===== src/rtl/axi_udp_pkg.sv =====
// Shared types and constants for the Ethernet RX parser (axi_eth_rx).
// Contents: the parser state enum, the packed register record, Ethernet
// header constants, and a saturating counter helper.
package axi_udp_pkg;

    localparam int unsigned ETH_HDR_LEN = 14;
    localparam int unsigned HDR_W       = ETH_HDR_LEN * 8;
    localparam int unsigned IDX_W       = 4;
    localparam int unsigned STAT_W      = 32;

    localparam logic [47:0] ETH_BCAST  = 48'hFFFF_FFFF_FFFF;
    localparam logic [15:0] ETYPE_ARP  = 16'h0806;
    localparam logic [15:0] ETYPE_IPV4 = 16'h0800;

    typedef enum logic [1:0] {
        S_HEADER  = 2'd0,
        S_PAYLOAD = 2'd1,
        S_DROP    = 2'd2
    } rx_state_t;

    // All parser state; hdr holds byte 0 (first dst byte) at the MSB end.
    typedef struct packed {
        rx_state_t        state;
        logic [IDX_W-1:0] idx;
        logic             sel;
        logic [HDR_W-1:0] hdr;
    } rx_reg_t;

    localparam rx_reg_t RX_REG_RST = '{state: S_HEADER, idx: '0, sel: 1'b0, hdr: '0};

    function automatic logic [STAT_W-1:0] sat_inc(input logic [STAT_W-1:0] v);
        return (v == '1) ? v : v + STAT_W'(1);
    endfunction

endpackage


===== src/rtl/axi_eth_rx.sv =====
// Ethernet RX parser/demux. Strips the 14-byte header from the MAC byte
// stream, filters on destination MAC and steers the payload to port0
// (ETYPE0) or port1 (ETYPE1); everything else is consumed and dropped.
// Ports:
//   clk, areset                 clock, synchronous active-high reset
//   mac_axis_*                  received byte stream (tuser = bad frame at tlast)
//   portN_dst_mac/src_mac/ethertype  parsed header of the frame being delivered
//   portN_axis_*                payload stream, zero-latency pass-through
// Optional: define AXI_ETH_RX_STATS_EN to add the saturating frame/drop/runt
// counters stat_rx_frames, stat_rx_drops, stat_rx_runts.
module axi_eth_rx
    import axi_udp_pkg::*;
#(
    parameter logic [23:0] MAC_MSB = 24'h010203,
    parameter logic [23:0] MAC_LSB = 24'h040506,
    parameter logic [15:0] ETYPE0  = ETYPE_ARP,
    parameter logic [15:0] ETYPE1  = ETYPE_IPV4,
    parameter bit          PROMISC = 1'b0
) (
    input  logic        clk,
    input  logic        areset,
    input  logic [7:0]  mac_axis_tdata,
    input  logic        mac_axis_tlast,
    input  logic        mac_axis_tuser,
    input  logic        mac_axis_tvalid,
    output logic        mac_axis_tready,
    output logic [47:0] port0_dst_mac,
    output logic [47:0] port0_src_mac,
    output logic [15:0] port0_ethertype,
    output logic [7:0]  port0_axis_tdata,
    output logic        port0_axis_tlast,
    output logic        port0_axis_tuser,
    output logic        port0_axis_tvalid,
    input  logic        port0_axis_tready,
    output logic [47:0] port1_dst_mac,
    output logic [47:0] port1_src_mac,
    output logic [15:0] port1_ethertype,
    output logic [7:0]  port1_axis_tdata,
    output logic        port1_axis_tlast,
    output logic        port1_axis_tuser,
    output logic        port1_axis_tvalid,
    input  logic        port1_axis_tready
`ifdef AXI_ETH_RX_STATS_EN
    ,
    output logic [31:0] stat_rx_frames,
    output logic [31:0] stat_rx_drops,
    output logic [31:0] stat_rx_runts
`endif
);

    localparam logic [47:0]      OWN_MAC      = {MAC_MSB, MAC_LSB};
    localparam logic [IDX_W-1:0] LAST_HDR_IDX = IDX_W'(ETH_HDR_LEN - 1);

    rx_reg_t     r_q, r_d;
    logic        in_payload;
    logic        last_hdr_byte;
    logic        accept;
    logic        route0;
    logic        route1;
    logic [47:0] dst_live;
    logic [15:0] etype_live;

    // Decision inputs at header byte 13: 13 bytes are registered, byte 13 is live.
    assign last_hdr_byte = (r_q.idx == LAST_HDR_IDX);
    assign dst_live      = r_q.hdr[HDR_W-9 -: 48];
    assign etype_live    = {r_q.hdr[7:0], mac_axis_tdata};
    assign accept        = PROMISC || (dst_live == OWN_MAC) || (dst_live == ETH_BCAST);
    assign route0        = accept && (etype_live == ETYPE0);
    assign route1        = accept && (etype_live == ETYPE1) && !route0;

    // Pass-through is gated during reset so nothing leaks out of an abandoned frame.
    assign in_payload       = (r_q.state == S_PAYLOAD) && !areset;
    assign mac_axis_tready  = in_payload ? (r_q.sel ? port1_axis_tready : port0_axis_tready) : 1'b1;

    assign port0_axis_tdata  = mac_axis_tdata;
    assign port0_axis_tlast  = mac_axis_tlast;
    assign port0_axis_tuser  = mac_axis_tuser;
    assign port0_axis_tvalid = in_payload && !r_q.sel && mac_axis_tvalid;
    assign port1_axis_tdata  = mac_axis_tdata;
    assign port1_axis_tlast  = mac_axis_tlast;
    assign port1_axis_tuser  = mac_axis_tuser;
    assign port1_axis_tvalid = in_payload && r_q.sel && mac_axis_tvalid;

    assign port0_dst_mac   = r_q.hdr[HDR_W-1 -: 48];
    assign port0_src_mac   = r_q.hdr[HDR_W-49 -: 48];
    assign port0_ethertype = r_q.hdr[15:0];
    assign port1_dst_mac   = r_q.hdr[HDR_W-1 -: 48];
    assign port1_src_mac   = r_q.hdr[HDR_W-49 -: 48];
    assign port1_ethertype = r_q.hdr[15:0];

    // State register.
    always_ff @(posedge clk) begin
        if (areset) begin
            r_q <= RX_REG_RST;
        end else begin
            r_q <= r_d;
        end
    end

    // Next-state logic; tready is 1 in S_HEADER/S_DROP, so tvalid is the handshake there.
    always_comb begin
        r_d = r_q;
        unique case (r_q.state)
            S_HEADER: begin
                if (mac_axis_tvalid) begin
                    r_d.hdr = {r_q.hdr[HDR_W-9:0], mac_axis_tdata};
                    if (mac_axis_tlast) begin
                        r_d.idx = '0;
                    end else if (last_hdr_byte) begin
                        r_d.idx = '0;
                        if (route0) begin
                            r_d.state = S_PAYLOAD;
                            r_d.sel   = 1'b0;
                        end else if (route1) begin
                            r_d.state = S_PAYLOAD;
                            r_d.sel   = 1'b1;
                        end else begin
                            r_d.state = S_DROP;
                        end
                    end else begin
                        r_d.idx = r_q.idx + IDX_W'(1);
                    end
                end
            end
            S_PAYLOAD: begin
                if (mac_axis_tvalid && mac_axis_tready && mac_axis_tlast) begin
                    r_d.state = S_HEADER;
                end
            end
            S_DROP: begin
                if (mac_axis_tvalid && mac_axis_tlast) begin
                    r_d.state = S_HEADER;
                end
            end
            default: r_d = RX_REG_RST;
        endcase
    end

`ifdef AXI_ETH_RX_STATS_EN
    logic              hdr_byte;
    logic              frame_ev;
    logic              drop_ev;
    logic              runt_ev;
    logic [STAT_W-1:0] stat_frames_q, stat_frames_d;
    logic [STAT_W-1:0] stat_drops_q, stat_drops_d;
    logic [STAT_W-1:0] stat_runts_q, stat_runts_d;

    assign hdr_byte = (r_q.state == S_HEADER) && mac_axis_tvalid;
    assign frame_ev = in_payload && mac_axis_tvalid && mac_axis_tready && mac_axis_tlast;
    assign runt_ev  = hdr_byte && mac_axis_tlast && !last_hdr_byte;
    // An empty-payload frame counts as a drop even if it would have been routed.
    assign drop_ev  = hdr_byte && last_hdr_byte && (mac_axis_tlast || !(route0 || route1));

    // Saturating event counters.
    always_comb begin
        stat_frames_d = stat_frames_q;
        stat_drops_d  = stat_drops_q;
        stat_runts_d  = stat_runts_q;
        if (frame_ev) stat_frames_d = sat_inc(stat_frames_q);
        if (drop_ev)  stat_drops_d  = sat_inc(stat_drops_q);
        if (runt_ev)  stat_runts_d  = sat_inc(stat_runts_q);
    end

    always_ff @(posedge clk) begin
        if (areset) begin
            stat_frames_q <= '0;
            stat_drops_q  <= '0;
            stat_runts_q  <= '0;
        end else begin
            stat_frames_q <= stat_frames_d;
            stat_drops_q  <= stat_drops_d;
            stat_runts_q  <= stat_runts_d;
        end
    end

    assign stat_rx_frames = stat_frames_q;
    assign stat_rx_drops  = stat_drops_q;
    assign stat_rx_runts  = stat_runts_q;
`endif

endmodule


===== config.mk =====
export PLATFORM = ihp-sg13g2
export DESIGN_NAME = axi_eth_rx
export DESIGN_NICKNAME = d
export VERILOG_FILES = /design/src/rtl/axi_udp_pkg.sv /design/src/rtl/axi_eth_rx.sv
export SDC_FILE = /design/constraint.sdc
export NUM_CORES = 1
export LEC_CHECK = 0
export ABC_AREA = 1
export BUFFER_PORTS_ARGS = -buffer_cell sg13g2_buf_2
export CAP_MARGIN = 20
export CORE_ASPECT_RATIO = 0.75
export CORE_UTILIZATION = 35
export DETAILED_ROUTE_END_ITERATION = 8
export REMOVE_ABC_BUFFERS = 1
export SLEW_MARGIN = 40
export SYNTH_ARGS = -nofsm -noshare
export SYNTH_HDL_FRONTEND = slang
export SYNTH_SLANG_ARGS = --single-unit

===== constraint.sdc =====
create_clock -name clk -period 1.65 [get_ports clk]
set_clock_uncertainty 0.2 [all_clocks]
set_input_delay 0.33 -clock clk [delete_from_list [all_inputs] [get_ports clk]]
set_output_delay 0.33 -clock clk [all_outputs]
set_load 0.05 [all_outputs]

==> metrics.md <==
| Metric | Value |
|---|---|
| Buffers from clock root to sink, at most | 3 |
| Top flip-flop cell by instance count after synthesis | dfrbpq_1 |
| Growth of design area from synthesis to finish | 31.12% |
| Half-perimeter wire length after detailed placement | 21,360 um |
| Number of hold-slack violations in the final timing report | 0 |
| Proportion of netlist area held by the largest area contributor | 50.70% |
| Violated checks | max-fanout violations |
| DRC violation count after routing | 0 |
| Fraction of final layout cells sized beyond drive strength 1 | 32.05% |
| Cell Chain, Critical Path | inv_2 > nor3_2 > nand2_2 > nor2_2 > a21oi_2 > buf_8 |
| Clock root cell | buf_8 |
| Setup violation total in the final timing report | 0 |
| CTS tree | built |
| Fin Hold WS | 0.02598 ns |
| Synthesis warning total | 1 |
| Capturing element type of the critical path | primary output |
| Max incr delay on CP | 0.21 ns |
| Cells on worst reg2reg path | 12 |
| Classification of the worst setup path | flip-flop to primary output |
| Global-route wire length before repair | 39,600 um |
| Max-cap check violation count | 0 |
| Reg-to-reg setup timing slack | 0.21 ns |
| Kind of start point of the critical path | flip-flop |
| GRT overflow | 0 |
| Proportion of synthesized chip area in sequential cells | 50.70% |
| Post-layout min period | 1.613 ns |
| Rows | 41 |
| Crit share post-route | 97.77% |
| Horiz. Die Dim | 244.3 um |
| Number of well taps | 0 |
| Power per standard cell area | 553.9 nW/um2 |
| Routed length per placed instance | 25.32 um |
| Overall fraction of global-route tracks in use | 7.367% |
| Worst Hold Class | input port to flip-flop |
| Worst-margin pin slew | 0.1858 ns |
| Clock Latency Late Sink | 0.36 ns |
| Critical-path maximum fanout | 6 |
| H-tree levels | 5 |
| Core area | 32,360 um2 |
| Fin. max-slew vios | 0 |
| Peak clock frequency supported by timing | 619.9 MHz |
| Iteration-0 DRC Markers | 190 |
| Ports | 262 |
| Endpoint of the worst setup timing path | mac_axis_tready |
| Worst VDD drop | 0.005595 V |
| Number of max-fanout violations in the final report | 1 |
| Critical path required time | 1.12 ns |
| Standard cell with the maximum stage delay on the critical path | dfrbpq_2 |
| Number of CTS-inserted buffers | 49 |
| Count of different cell masters after synthesis | 24 |
| Total standard cell area after synthesis | 11,500 um2 |
| Post-route antenna net violation count | 0 |
| Number of antenna repair diodes | 0 |
| Effective utilization at floorplan | 35.55% |
| Cell leakage power | 1.178 uW |
| Routability Congestion | 0.6063 |
| Reg-to-Reg Start | port0_dst_mac[25] |
| Count of clock tree sinks | 119 |
| Timing startpoint of the critical path | r_q[117] |
| Cell accounting for the most synthesized area | dfrbpq_1 |
| Area of the die | 46,910 um2 |
| Number of nets in the layout | 1,072 |
| Overall routed net length | 26,940 um |
| Fillcell total | 1,941 |
| Initial antenna violation count | 0 |
| RSZ-0062 raised after global routing | yes |
| Clk pin slew, worst setup/hold paths | 0.02 ns |
| Top area cells in the synthesized netlist | dfrbpq_1, buf_1, nor2_1 |
| Number of detailed-route iterations in the first pass | 4 |
| FF-to-FF End | r_q[112] |
| Post-synthesis sequential element count | 119 |
| Rel. slew slack | 92.59% |
| Mean instance size in the synthesized netlist | 13.88 um2 |
| Number of input and output port buffers inserted | 258 |
| Cell count after synthesis | 829 |
| Via-to-Cell Ratio | 4.987 |
| Vias in the first global route | 5,601 |
| Die height | 192.0 um |
| Routed via count | 5,306 |
| Final Power | 8355 uW |
| CP Data Arrival Time | 1.08 ns |
| Pin count of the biggest net entering global routing | 17 |
| Result of the run | complete, but fails checks |
==> state kept, by name, summed over array words and instances (netlist names) <==
name             count
port0_dst_mac       48
port0_src_mac       48
port0_ethertype     16
r_q                  7
==> cell usage after synthesis (all sizes together) (3+ instances only) <==
library cell,number
nor3,7
dfrbpq,119
a22oi,112
buf,284
a21oi,6
nor2,180
nand2b,3
nand2,74
o21ai,4
nand3,4
nor2b,9
inv,17
==> area by class of cell <==
cell class / count / area (um2) / area share (%)
clock buffer: 49 / 1504 / 9.972
inverter: 17 / 96.16 / 0.6376
clock inverter: 9 / 48.99 / 0.3248
tie: 119 / 863.7 / 5.726
multi-input combinational: 408 / 3518 / 23.32
sequential: 119 / 5831 / 38.66
timing repair buffer: 343 / 3221 / 21.35
==> placed cells by master, fill, tap and decap left out, drive strengths merged <==
cell | synthesis | final
or2 | 2 | 2
nand2b | 3 | 3
nand4 | 2 | 2
dlygate4sd3 | 0 | 7
a21oi | 6 | 6
nor4 | 2 | 2
nor3 | 7 | 7
nand3b | 2 | 2
inv | 17 | 26
dfrbpq | 119 | 119
o21ai | 4 | 4
nand3 | 4 | 4
nor2 | 180 | 180
nor2b | 9 | 9
buf | 284 | 385
tiehi | 1 | 119
a22oi | 112 | 112
nand2 | 74 | 74
and3 | 1 | 1
==> layer usage <==
layer	global-route usage [%]	up-vias	wire length, um	part of all wire [%]
Metal3	13.84	38	13710	51
Metal5	0	-	0	0
Metal4	0	0	171	0.63
Metal2	15.72	2324	13060	48
Metal1	-	2944	-	-
==> worst min-delay path by stage <==
stage | startpoint | to | slack [ns] | cells after the start
after floorplan | r_q[114] | r_q[114] | 0.08 | 2
after CTS | mac_axis_tdata[2] | port0_ethertype[2] | 0.0002 | 3
after detailed placement | r_q[114] | r_q[114] | 0.10 | 2
after global routing | mac_axis_tdata[2] | port0_ethertype[2] | 0.02 | 3
after global placement | r_q[114] | r_q[114] | 0.1 | 2
final | mac_axis_tdata[2] | port0_ethertype[2] | 0.03 | 3
==> critical path: cells and delay by family (launching register included) <==
family | cells | cell delay [ns]
buf+inv | 2 | 0.15
flops | 1 | 0.21
compound gates | 1 | 0.05
simple gates | 3 | 0.31
==> power breakdown <==
| group | internal (uW) | switching [uW] | total [uW] |
|---|---|---|---|
| logic | 111 | 275 | 386 |
| clock network | 2880 | 1120 | 4010 |
| registers | 3940 | 18.4 | 3960 |
| total | 6940 | 1420 | 8350 |
==> through the flow <==
stage	instance area, um2	cells	setup TNS (ns)	utilization [%]	setup slack, ns
floorplan	10270	663	-280.75	-	-2.650
global placement	13310	996	0	41.13	0.09620
detailed placement	13310	996	0	41.13	0.06077
CTS	14990	1061	0	46.33	0.03110
global route	15080	1064	-0.05087	46.61	-0.05087
finish	15080	1064	0	46.61	0.03683
==> repair_timing <==
| action | 4_1_cts | 5_1_grt |
|---|---|---|
| setup endpoints to repair | 3 | 4 |
| pin swaps | 0 | 3 |
| hold buffers | 7 | 0 |
| setup buffers | 0 | 3 |
| hold endpoints to repair | 7 | 0 |
| gates resized for setup | 3 | 13 |
==> logic make-up (layout without fill, tap and decap cells) <==
logic type	Yosys count	count (layout)	share of synthesized area, %
buf+inv	301	418	19.00
simple gates	286	286	18.84
compound gates	122	122	11.40
flops	119	119	50.70
other cells	1	119	0.06311
(Power assumes the default switching activity.)
